`config.mk`:
```
export PLATFORM = asap7
export DESIGN_NAME = cve2_obi_mem_bridge_flat
export DESIGN_NICKNAME = d
export VERILOG_FILES = /design/src/rtl/cve2_pkg.sv /design/src/rtl/cve2_obi_mem_bridge_if.sv /design/src/rtl/cve2_obi_resp_pipe.sv /design/src/rtl/cve2_obi_mem_bridge.sv /design/src/flat_wrapper.sv
export SDC_FILE = /design/constraint.sdc
export NUM_CORES = 1
export LEC_CHECK = 0
export ABC_AREA = 1
export BUFFER_PORTS_ARGS = -buffer_cell BUFx2_ASAP7_75t_R
export CORE_MARGIN = 1
export CORE_UTILIZATION = 29
export CORNER = TC
export CTS_BUF_LIST = BUFx2_ASAP7_75t_R BUFx4_ASAP7_75t_R BUFx8_ASAP7_75t_R
export DETAILED_ROUTE_END_ITERATION = 10
export GPL_TIMING_DRIVEN = 0
export PLACE_DENSITY = 0.95
export SYNTH_ARGS = -nofsm -noshare
export SYNTH_HDL_FRONTEND = slang
export SYNTH_HIERARCHICAL = 1
export SYNTH_MINIMUM_KEEP_SIZE = 0
export SYNTH_SLANG_ARGS = --single-unit
export TNS_END_PERCENT = 1
```
`constraint.sdc`:
```
# times in ps, capacitances in fF
create_clock -name clk_i -period 380 [get_ports clk_i]
set_input_delay 95 -clock clk_i [delete_from_list [all_inputs] [get_ports clk_i]]
set_output_delay 95 -clock clk_i [all_outputs]
set_load 0.5 [all_outputs]
```
`src/rtl/cve2_pkg.sv`:
```
// Shared types and constants for the OBI-to-SRAM bridge.
package cve2_pkg;

  localparam int unsigned MaxMemLatency = 4;
  localparam int unsigned BusWidth      = 32;
  localparam int unsigned BeWidth       = BusWidth / 8;

  // One slot of the fixed-latency response pipe.
  typedef struct packed {
    logic valid;
    logic is_read;
    logic err;
  } bridge_resp_t;

endpackage

```
`src/rtl/cve2_obi_mem_bridge_if.sv`:
```
// Core-side request/response bus (req/gnt/rvalid) of the memory bridge.
interface cve2_obi_mem_bridge_if;
  import cve2_pkg::*;

  logic                req;
  logic                gnt;
  logic                we;
  logic [BeWidth-1:0]  be;
  logic [BusWidth-1:0] addr;
  logic [BusWidth-1:0] wdata;
  logic                rvalid;
  logic [BusWidth-1:0] rdata;
  logic                err;

  modport master (
    output req, we, be, addr, wdata,
    input  gnt, rvalid, rdata, err
  );

  modport slave (
    input  req, we, be, addr, wdata,
    output gnt, rvalid, rdata, err
  );

endinterface

```
`src/rtl/cve2_obi_resp_pipe.sv`:
```
// Fixed-depth shift register carrying response descriptors from grant to rvalid.
module cve2_obi_resp_pipe
  import cve2_pkg::*;
#(
  parameter int unsigned Depth = 1
) (
  input  logic         clk_i,
  input  logic         rst_ni,
  input  bridge_resp_t in_i,
  output bridge_resp_t out_o
);

  bridge_resp_t stage_q [Depth];

  // Shift every cycle; reset drops anything in flight.
  always_ff @(posedge clk_i or negedge rst_ni) begin
    if (!rst_ni) begin
      for (int unsigned i = 0; i < Depth; i++) begin
        stage_q[i] <= '0;
      end
    end else begin
      stage_q[0] <= in_i;
      for (int unsigned i = 1; i < Depth; i++) begin
        stage_q[i] <= stage_q[i-1];
      end
    end
  end

  assign out_o = stage_q[Depth-1];

endmodule

```
`src/rtl/cve2_obi_mem_bridge.sv`:
```
// Slave bridge from the core req/gnt/rvalid bus to a single-port synchronous SRAM.
// Optional address range check: define CVE2_BRIDGE_RANGE_CHK_EN.
module cve2_obi_mem_bridge
  import cve2_pkg::*;
#(
  parameter int unsigned MemLatency     = 1,
  parameter int unsigned MaxOutstanding = 2,
  parameter int unsigned AddrWidth      = 14,
  parameter logic [31:0] BaseAddr       = 32'h0
) (
  input  logic                  clk_i,
  input  logic                  rst_ni,
  cve2_obi_mem_bridge_if.slave  bus,
  output logic                  mem_req_o,
  output logic                  mem_we_o,
  output logic [BeWidth-1:0]    mem_be_o,
  output logic [AddrWidth-1:0]  mem_addr_o,
  output logic [BusWidth-1:0]   mem_wdata_o,
  input  logic [BusWidth-1:0]   mem_rdata_i
);

  localparam int unsigned PipeDepth = (MemLatency > MaxMemLatency) ? MaxMemLatency :
                                      (MemLatency < 1)             ? 1 : MemLatency;
  localparam int unsigned CntWidth  = $clog2(MaxOutstanding + 1);

  logic [CntWidth-1:0] outstanding_q;
  logic [BusWidth-1:0] addr_off;
  logic                legal;
  logic                gnt;
  logic                issue;
  logic                retire;
  bridge_resp_t        resp_in;
  bridge_resp_t        resp_out;
  logic                unused_addr_bits;

  assign addr_off = bus.addr - BaseAddr;

`ifdef CVE2_BRIDGE_RANGE_CHK_EN
  assign legal = (addr_off[BusWidth-1:AddrWidth+2] == '0);
`else
  // Upper offset bits ignored: the window aliases across the address space.
  assign legal = 1'b1;
`endif

  assign unused_addr_bits = ^{addr_off[BusWidth-1:AddrWidth+2], addr_off[1:0]};

  // A response retiring this cycle frees its slot for a same-cycle grant.
  assign retire = resp_out.valid;
  assign gnt    = bus.req & ((outstanding_q < CntWidth'(MaxOutstanding)) | retire);
  assign issue  = gnt & legal;

  assign bus.gnt     = gnt;
  assign mem_req_o   = issue;
  assign mem_we_o    = issue & bus.we;
  assign mem_be_o    = issue ? bus.be : '0;
  assign mem_addr_o  = addr_off[AddrWidth+1:2];
  assign mem_wdata_o = bus.wdata;

  // Track granted-but-unanswered transactions.
  always_ff @(posedge clk_i or negedge rst_ni) begin
    if (!rst_ni) begin
      outstanding_q <= '0;
    end else if (gnt && !retire) begin
      outstanding_q <= outstanding_q + CntWidth'(1);
    end else if (!gnt && retire) begin
      outstanding_q <= outstanding_q - CntWidth'(1);
    end
  end

  assign resp_in = '{valid: gnt, is_read: ~bus.we, err: ~legal};

  cve2_obi_resp_pipe #(
    .Depth (PipeDepth)
  ) u_resp_pipe (
    .clk_i  (clk_i),
    .rst_ni (rst_ni),
    .in_i   (resp_in),
    .out_o  (resp_out)
  );

  assign bus.rvalid = resp_out.valid;
  assign bus.err    = resp_out.valid & resp_out.err;
  assign bus.rdata  = (resp_out.valid & resp_out.is_read & ~resp_out.err) ? mem_rdata_i : '0;

endmodule

```
`src/flat_wrapper.sv`:
```
// flat-port wrapper written by rule: the top's interface ports become plain ports
module cve2_obi_mem_bridge_flat import cve2_pkg::*;
#(
  parameter int unsigned MemLatency     = 1,
  parameter int unsigned MaxOutstanding = 2,
  parameter int unsigned AddrWidth      = 14,
  parameter logic [31:0] BaseAddr       = 32'h0
)
  (clk_i, rst_ni, mem_req_o, mem_we_o, mem_be_o, mem_addr_o, mem_wdata_o, mem_rdata_i, bus_req, bus_we, bus_be, bus_addr, bus_wdata, bus_gnt, bus_rvalid, bus_rdata, bus_err);
  cve2_obi_mem_bridge_if bus_i ();
  input  logic clk_i;
  input  logic rst_ni;
  output logic mem_req_o;
  output logic mem_we_o;
  output logic [BeWidth-1:0] mem_be_o;
  output logic [AddrWidth-1:0] mem_addr_o;
  output logic [BusWidth-1:0] mem_wdata_o;
  input  logic [BusWidth-1:0] mem_rdata_i;
  input wire logic [$bits(bus_i.req)-1:0] bus_req;
  input wire logic [$bits(bus_i.we)-1:0] bus_we;
  input wire logic [$bits(bus_i.be)-1:0] bus_be;
  input wire logic [$bits(bus_i.addr)-1:0] bus_addr;
  input wire logic [$bits(bus_i.wdata)-1:0] bus_wdata;
  output wire logic [$bits(bus_i.gnt)-1:0] bus_gnt;
  output wire logic [$bits(bus_i.rvalid)-1:0] bus_rvalid;
  output wire logic [$bits(bus_i.rdata)-1:0] bus_rdata;
  output wire logic [$bits(bus_i.err)-1:0] bus_err;
  assign bus_i.req = bus_req;
  assign bus_i.we = bus_we;
  assign bus_i.be = bus_be;
  assign bus_i.addr = bus_addr;
  assign bus_i.wdata = bus_wdata;
  assign bus_gnt = bus_i.gnt;
  assign bus_rvalid = bus_i.rvalid;
  assign bus_rdata = bus_i.rdata;
  assign bus_err = bus_i.err;
  cve2_obi_mem_bridge #(.MemLatency(MemLatency), .MaxOutstanding(MaxOutstanding), .AddrWidth(AddrWidth), .BaseAddr(BaseAddr)) u_core (.clk_i(clk_i), .rst_ni(rst_ni), .bus(bus_i), .mem_req_o(mem_req_o), .mem_we_o(mem_we_o), .mem_be_o(mem_be_o), .mem_addr_o(mem_addr_o), .mem_wdata_o(mem_wdata_o), .mem_rdata_i(mem_rdata_i));
endmodule
```
==> results.toml, run 1 <==
[layout]
drive_gt1_share_pct = 90.80
area_growth_pct = 96.13
nNetsFinal = 355
antenna_cells = 0
fillers = 224
final_util_pct = 60.24

[min_path]
hold_path.class = "in2async"

[drt]
first_pass_iters = 3
wl_per_cell_um = 1.418
drt-total-wl_um = 417
ant_nets = 0
first_iter_violations = 2
route.detailed.drc = 0
vias_per_cell = 4.755
num_vias = 1398

[timing]
finalHoldViolations = 0
max_freq_ghz = 3.126
fin_skew_ps = 1.562
post-route-period-util_pct = 84.19
hold_ws_ps = 51.88
slew_headroom_pct = 84.04
finalCriticalPeriod_ps = 319.9
slew_viol_final = 0
rsz0062_at_grt = "no"
setup_viol = 0
fin_setup_tns_ps = 0
tightest_slew_ps = 51.07

[synth]
ys_warn_count = 34
synth_area_um2 = 11.33
avgSynthCellArea_um2 = 0.09683
synthTopCellsByArea = "BUFx2 30%, AND2x2 28%, DFFASRHQNx1 17%"
synth_cell_type_count = 17
synth_top_flop_cell = "DFFASRHQNx1"
synth_cells = 117
synth_top_cell_area_share_pct = 30.24
ys_top_cells_by_count = "47 x BUFx2, 36 x AND2x2, 6 x INVx1, 5 x DFFASRHQNx1, 4 x BUFx6f"
synthArstFlopShare_pct = 100.0
yosysTopAreaCell = "BUFx2"
ys_ff_latch = 5
yosysSeqAreaShare_pct = 16.73
synth.most_common_cell = "BUFx2"

[critical_path]
crit_family = "buffers and inverters"
cp-end-kind = "primary output"
critPathKind = "reg2out"
path_max_fanout = 10
critPathLaunchType = "flop"
worstPathRequired_ps = 285
worst_path_largest_cell_delay_ps = 63
crit_buf_inv = 4
path_cells = "INVx3 -> BUFx6f -> AND3x4 -> BUFx6f -> AND2x2 -> BUFx2"
slowest_stage = "DFFASRHQNx1"
cp_common_cell = "BUFx6f"
cp.arrival_ps = 225

[floorplanning]
core-area_um2 = 36.89
die_x_um = 8.250
dieArea_um2 = 68.06
start_util_pct = 30.71
ios = 191
die_h_um = 8.250
rows = 22

[grt]
grt_pass1_wl_um = 607
grt.total_usage_pct = 7.094
grt_overflow_total = 0
grt_start_max_net_pins = 11
grt_pass1_vias = 1514

[clock_tree]
cts.clk_slew.worst_paths_ps = 12
cts_tree = "built"
cts_resized = 0
insertion_delay_ps = 35
ctsRootBufferMaster = "BUFx2"
cts_hold_buffers = 0
postCtsSetupBuffers = 0
clockBufferDepth = 2
numClockSinks = 5
htreeDepth = 1
cts_made_buffers = 3

[placed_design]
place_hpwl_um = 405.7
gp_congestion = 0.5052
place.port_buffers = 126

[pwr]
powerDensity_mw_per_mm2 = 2348
leakage_nw = 25.11
vdd_drop_max_mv = 0.6110

[flow_run]
max-cap-violations = 0

[outcome]
status = "finished, final reports clean"
## final cells by class
cell class	instances	area, µm²	share of cell area (%)
Multi-Input combinational cell	48	4.724	21.26
Timing Repair Buffer	126	9.185	41.34
Tie cell	6	0.2624	1.181
Inverter	9	0.4811	2.165
Clock buffer	4	0.2916	1.312
Tap cell	44	1.283	5.774
Buffer	52	4.097	18.44
Sequential cell	5	1.895	8.530
## worst paths after layout
path / to / from / slack [ps] / cells past startpoint
setup / recovery: bus_rdata[24] / u_core/u_resp_pipe/out_o[2] / 60 / 6
hold / removal: u_core/outstanding_q[0] / rst_ni / 52 / 1
setup reg to reg: u_core/outstanding_q[0] / u_core/u_resp_pipe/out_o[2] / 193 / 6
hold reg to reg: u_core/outstanding_q[0] / u_core/outstanding_q[0] / 79 / 2
max in group asynchronous: u_core/u_resp_pipe/out_o[0] / rst_ni / 313 / 1
min in group clk_i: u_core/u_resp_pipe/out_o[1] / bus_we / 67 / 2
## metal layers
layer	global-route usage, %	wire length, µm	vias up
M1	-	-	552
M2	9.868	101	564
M3	11.65	140	181
M4	6.204	84	101
M5	8.441	90	0
M6	0	0	0
M7	0	0	-
## cell families after synthesis
family	Yosys count	share of synthesized area (%)
xor gates and xnor gates	2	2.831
other	3	1.158
AOI/OAI and AO/OA	4	3.732
buffers and inverters	61	40.41
DFF	5	16.73
and+or+nand+nor	42	35.14
## per-stage QoR
step | setup WS (ps) | instances | power (mW) | instance area, µm²
after global placement | 87.03 | 290 | 0.03576 | 21.93
final | 60.08 | 294 | 0.05216 | 22.22
after global routing | 51.82 | 294 | 0.05474 | 22.22
after floorplan | 121.6 | 120 | 0.02030 | 11.46
after CTS | 58.72 | 294 | 0.05294 | 22.22
after detailed placement | 86.41 | 290 | 0.03613 | 21.93
## registers in the layout (all words and copies together) (netlist names)
signal	flops
u_core/u_resp_pipe/out_o	3
u_core/outstanding_q	2
## cells in the final DEF (no fill, tap or decap), drive strengths merged
master	n
AND2	38
AND3	1
AO21	1
BUF	182
DFFASRHQN	5
INV	9
NAND2	2
NAND3	1
OA21	1
OAI21	2
TIEHI	5
TIELO	1
XOR2	2
## power by group
part,internal (mW),switching [mW]
Sequential,0.0113,0.000236
Combinational,0.0175,0.00656
Clock,0.0105,0.00603
Total,0.0393,0.0128
Note: power is estimated with default switching activity, not from simulation.
==> inputs of run 2 (changes only) <==
--- a/config.mk
+++ b/config.mk
@@ -8,12 +8,12 @@
 export ABC_AREA = 1
 export BUFFER_PORTS_ARGS = -buffer_cell BUFx2_ASAP7_75t_R
 export CORE_MARGIN = 1
-export CORE_UTILIZATION = 29
+export CORE_UTILIZATION = 24
 export CORNER = TC
 export CTS_BUF_LIST = BUFx2_ASAP7_75t_R BUFx4_ASAP7_75t_R BUFx8_ASAP7_75t_R
 export DETAILED_ROUTE_END_ITERATION = 10
 export GPL_TIMING_DRIVEN = 0
-export PLACE_DENSITY = 0.95
+export PLACE_DENSITY = 0.87
 export SYNTH_ARGS = -nofsm -noshare
 export SYNTH_HDL_FRONTEND = slang
 export SYNTH_HIERARCHICAL = 1
==> constraint.sdc (replaced) <==
# times in ps, capacitances in fF
create_clock -name clk_i -period 285 [get_ports clk_i]
set_input_delay 71.25 -clock clk_i [delete_from_list [all_inputs] [get_ports clk_i]]
set_output_delay 71.25 -clock clk_i [all_outputs]
set_load 0.5 [all_outputs]
==> results.toml, run 2 (synthesized netlist as in run 1, its figures left out) <==
[timing]
slew_viol_final = 0
post-route-period-util_pct = 100.0
fin_setup_tns_ps = -0.1004
layout_setup_ws_ps = -0.1004
slew_headroom_pct = 84.17
setup_viol = 1
finalHoldViolations = 0
max_freq_ghz = 3.508
rsz0062_at_grt = "yes"
fin_skew_ps = 1.545
hold_ws_ps = 27.87
finalCriticalPeriod_ps = 285.1
tightest_slew_ps = 50.64

[layout]
layout_commonest_cell = "BUFx2"
nNetsFinal = 359
largest_reg_flops = 3
antenna_cells = 0
area_growth_pct = 119.6
final_util_pct = 54.16
design_area_um2 = 24.87
drive_gt1_share_pct = 91.34
fin_cells = 304
layout_common_cells = "152 x BUFx2, 22 x AND2x2, 20 x BUFx6f"

[pwr]
leakage_nw = 32.69
powerDensity_mw_per_mm2 = 2842
finalPower_mw = 0.07070
vdd_drop_max_mv = 0.5435

[grt]
grt_pass1_wl_um = 644
grt_overflow_total = 0
grt.total_usage_pct = 6.446
grt_pass1_vias = 1549
grt_start_max_net_pins = 9

[clock_tree]
cts_tree = "built"
clockBufferDepth = 2
cts_made_buffers = 3
cts.clk_slew.worst_paths_ps = 12
numClockSinks = 5
ctsRootBufferMaster = "BUFx2"
insertion_delay_ps = 35
cts_hold_buffers = 0
htreeDepth = 1

[drt]
vias_per_cell = 4.789
num_vias = 1456
route.detailed.drc = 0
drt-total-wl_um = 472
wl_per_cell_um = 1.553
ant_nets = 0
first_iter_violations = 3
first_pass_iters = 3

[placed_design]
place_hpwl_um = 411.3
pre_cts_slack_ps = 26.91
placed_cells = 296
gp_congestion = 0.5621
place.port_buffers = 126
placed_cell_area_um2 = 22.10

[floorplanning]
start_util_pct = 24.67
core-area_um2 = 45.93
dieArea_um2 = 78.68
die_h_um = 8.870
rows = 25
die_x_um = 8.870
ios = 191

[flow_run]
max-cap-violations = 0

[critical_path]
slowest_stage = "DFFASRHQNx1"
cp-end-kind = "primary output"
crit_buf_inv = 3
critPathLaunchType = "flop"
crit_family = "flip-flops"
critPathKind = "reg2out"
cp.arrival_ps = 214
path_max_fanout = 8
worstPathRequired_ps = 214
worst_path_largest_cell_delay_ps = 63
path_cells = "INVx3 -> AND3x4 -> BUFx6f -> AND2x2 -> BUFx2"

[min_path]
hold_path.class = "in2async"

[outcome]
violations = "negative setup slack"
status = "complete, but fails checks"
run 2: changes by cell type in the layout (fill, tap and decap cells not counted):
cell    previous run  this run
BUFx2            177       152
BUFx6f             4        20
AND2x2            36        22
AND2x4             2        16
BUFx3              1        14
INVx1              6         5
INVx2              0         1
run 2: path summary, 6_finish.rpt:
| path | start | cells past startpoint | slack [ps] | endpoint |
|---|---|---|---|---|
| worst max-delay path | u_core/u_resp_pipe/out_o[2] | 5 | -0.1 | bus_rdata[15] |
| worst min-delay path | rst_ni | 1 | 28 | u_core/u_resp_pipe/out_o[2] |
| worst max register to register | u_core/u_resp_pipe/out_o[2] | 7 | 73 | u_core/outstanding_q[0] |
| worst min register to register | u_core/outstanding_q[0] | 2 | 80 | u_core/outstanding_q[0] |
| max in group asynchronous | rst_ni | 1 | 242 | u_core/u_resp_pipe/out_o[1] |
| min in group clk_i | bus_we | 2 | 44 | u_core/u_resp_pipe/out_o[1] |
run 2: layout make-up:
type | count | area, µm²
multi-input combinational | 48 | 5.540
tie | 6 | 0.2624
clock buffer | 4 | 0.2916
timing repair buffer | 131 | 10.98
inverter | 9 | 0.4957
tap | 50 | 1.458
fill | 260 | 21.05
buffer | 51 | 3.951
sequential | 5 | 1.895
run 2: power breakdown:
part / internal (mW) / total, mW / switching, mW
logic: 0.0234 / 0.0331 / 0.00965
registers: 0.0150 / 0.0153 / 0.000313
clock network: 0.0140 / 0.0223 / 0.00823
total: 0.0525 / 0.0707 / 0.0182
run 2: repair_timing:
item                       in CTS  in global routing
setup buffers                   1                  1
gates resized for setup        10                 53
pin swaps                       1                 16
setup endpoints to repair      36                 30
gates cloned                    3                  0
run 2: per-layer routing:
layer / GRT usage, % / part of all wire, % / routed length [µm] / vias to the layer above
M3: 11.43 / 40 / 190 / 185
M2: 9.202 / 25 / 116 / 602
M4: 5.127 / 17 / 79 / 109
M7: 0 / 0 / 0 / -
M1: - / - / - / 560
M5: 6.700 / 18 / 85 / 0
M6: 0 / 0 / 0 / 0
run 2: worst register-to-register path: stages (launching register included):
cell and delay (ps):
DFFASRHQNx1 63, INVx3 16, BUFx3 19, BUFx3 20
INVx1 12, NAND3x1 14, NAND2x1 15, XOR2x2 35
==> inputs of run 3 (changes only) <==
--- a/config.mk
+++ b/config.mk
@@ -6,14 +6,17 @@
 export NUM_CORES = 1
 export LEC_CHECK = 0
 export ABC_AREA = 1
+export ABC_CLOCK_PERIOD_IN_PS = 285
 export BUFFER_PORTS_ARGS = -buffer_cell BUFx2_ASAP7_75t_R
+export CELL_PAD_IN_SITES_DETAIL_PLACEMENT = 0
+export CELL_PAD_IN_SITES_GLOBAL_PLACEMENT = 1
 export CORE_MARGIN = 1
-export CORE_UTILIZATION = 24
+export CORE_UTILIZATION = 13
 export CORNER = TC
 export CTS_BUF_LIST = BUFx2_ASAP7_75t_R BUFx4_ASAP7_75t_R BUFx8_ASAP7_75t_R
 export DETAILED_ROUTE_END_ITERATION = 10
 export GPL_TIMING_DRIVEN = 0
-export PLACE_DENSITY = 0.87
+export PLACE_DENSITY = 0.86
 export SYNTH_ARGS = -nofsm -noshare
 export SYNTH_HDL_FRONTEND = slang
 export SYNTH_HIERARCHICAL = 1
==> results.toml, run 3 (synthesized netlist as in run 1, its figures left out) <==
[critical_path]
cp-end-kind = "primary output"
critPathKind = "reg2out"
worstPathRequired_ps = 214
path_max_fanout = 8
r2r-end = "u_core/outstanding_q[0]"
reg2reg_depth = 8
cp.arrival_ps = 213
rrSetupSlack_ps = 58
critPathLaunchType = "flop"
regToRegStartpoint = "u_core/u_resp_pipe/out_o[2]"

[layout]
regArea_um2 = 1.895
drive_gt1_share_pct = 91.41
layout_commonest_cell = "BUFx2"
fillers = 432
antenna_cells = 0
multi_input_area_um2 = 5.074
nNetsFinal = 361
area_growth_pct = 114.4
layout_common_cells = "168 x BUFx2, 30 x AND2x2, 10 x BUFx6f, 10 x BUFx3, 8 x AND2x4"
largest_reg_flops = 3

[placed_design]
gp_congestion = 0.5303
place.port_buffers = 126
pre_cts_slack_ps = 25.40
place_hpwl_um = 412.5

[timing]
setup_viol = 0
layout_setup_ws_ps = 0.4327
max_freq_ghz = 3.514
slew_headroom_pct = 84.68
fin_skew_ps = 1.415
tightest_slew_ps = 49.03
post-route-period-util_pct = 99.85
finalHoldViolations = 0
slew_viol_final = 0
rsz0062_at_grt = "yes"
finalCriticalPeriod_ps = 284.6

[pwr]
vdd_drop_max_mv = 0.6848
powerDensity_mw_per_mm2 = 2871
finalPower_mw = 0.06974
leakage_nw = 28.97

[drt]
ant_nets = 0
wl_m3_um = 144
wl_per_cell_um = 1.352
first_iter_violations = 0
wirelength_m2_um = 122
wl_m4_um = 103
vias_per_cell = 4.417
num_vias = 1431
top_layer_used = "M5"
first_pass_iters = 1
route.detailed.drc = 0
drt-total-wl_um = 438

[floorplanning]
start_util_pct = 13.29
dieArea_um2 = 128.5
core-area_um2 = 85.26
rows = 34
ios = 191
die_h_um = 11.34
die_x_um = 11.34

[clock_tree]
numClockSinks = 5
ctsRootBufferMaster = "BUFx2"
clockBufferDepth = 2
insertion_delay_ps = 35
cts_tree = "built"
htreeDepth = 1
cts.clk_slew.worst_paths_ps = 12
cts_made_buffers = 3

[grt]
grt_overflow_total = 0
grt.total_usage_pct = 3.768
grt_pass1_wl_um = 631
grt_pass1_vias = 1556
grt_start_max_net_pins = 9

[flow_run]
max-cap-violations = 0

[min_path]
hold_path.class = "in2async"

[outcome]
status = "finished, final reports clean"
run 3: metrics by stage:
| step | cell area [µm²] | hold WS [ps] | setup TNS (ps) | cells | util [%] |
|---|---|---|---|---|---|
| 2_1_floorplan | 11.46 | 50.09 | 0 | 120 | - |
| 3_3_place_gp | 22.63 | 66.91 | 0 | 314 | 26.54 |
| 3_5_place_dp | 22.63 | 67.25 | 0 | 314 | 26.54 |
| 4_1_cts | 23.58 | 27.63 | -2.028 | 324 | 27.65 |
| 5_1_grt | 24.29 | 26.41 | -199.4 | 324 | 28.49 |
| 6_report | 24.29 | 28.15 | 0 | 324 | 28.49 |
run 3: how the worst max path moves through the flow:
stage | depth (start not counted) | startpoint | end
final | 6 | u_core/u_resp_pipe/out_o[0] | bus_rdata[10]
after global routing | 6 | u_core/u_resp_pipe/out_o[0] | bus_rdata[10]
after CTS | 6 | u_core/u_resp_pipe/out_o[0] | bus_rdata[6]
after detailed placement | 6 | u_core/u_resp_pipe/out_o[2] | bus_rdata[1]
after global placement | 6 | u_core/u_resp_pipe/out_o[2] | bus_rdata[2]
after floorplan | 5 | u_core/u_resp_pipe/out_o[2] | bus_rdata[0]
run 3: repair_timing:
item | CTS | global route
gates resized for setup | 10 | 19
hold buffers | 0 | 0
pin swaps | 1 | 3
gates cloned | 3 | 0
setup endpoints to repair | 36 | 30
setup buffers | 4 | 0
run 3: power breakdown:
part | total, mW | switching, mW | internal [mW]
clock | 0.0220 | 0.00801 | 0.0140
combinational | 0.0324 | 0.00896 | 0.0234
sequential | 0.0153 | 0.000314 | 0.0150
run 3: critical path: stages, from the launching register on:
cell and delay (ps):
DFFASRHQNx1 63, INVx3 12, INVx2 7, AND3x4 32
BUFx6f 25, AND2x4 20, BUFx6f 15
run 3: area by class of cell:
cell class | count | area share (%)
buffer | 51 | 16.27
clock buffer | 4 | 1.200
inverter | 9 | 2.041
multi-input combinational | 48 | 20.89
sequential | 5 | 7.803
tap | 68 | 8.163
tie | 6 | 1.080
timing repair buffer | 133 | 42.56
run 3: metal layers:
layer / GRT usage [%] / vias up
M6: 0 / 0
M7: 0 / -
M4: 3.823 / 87
M5: 3.364 / 0
M2: 6.384 / 600
M3: 5.610 / 180
M1: - / 564
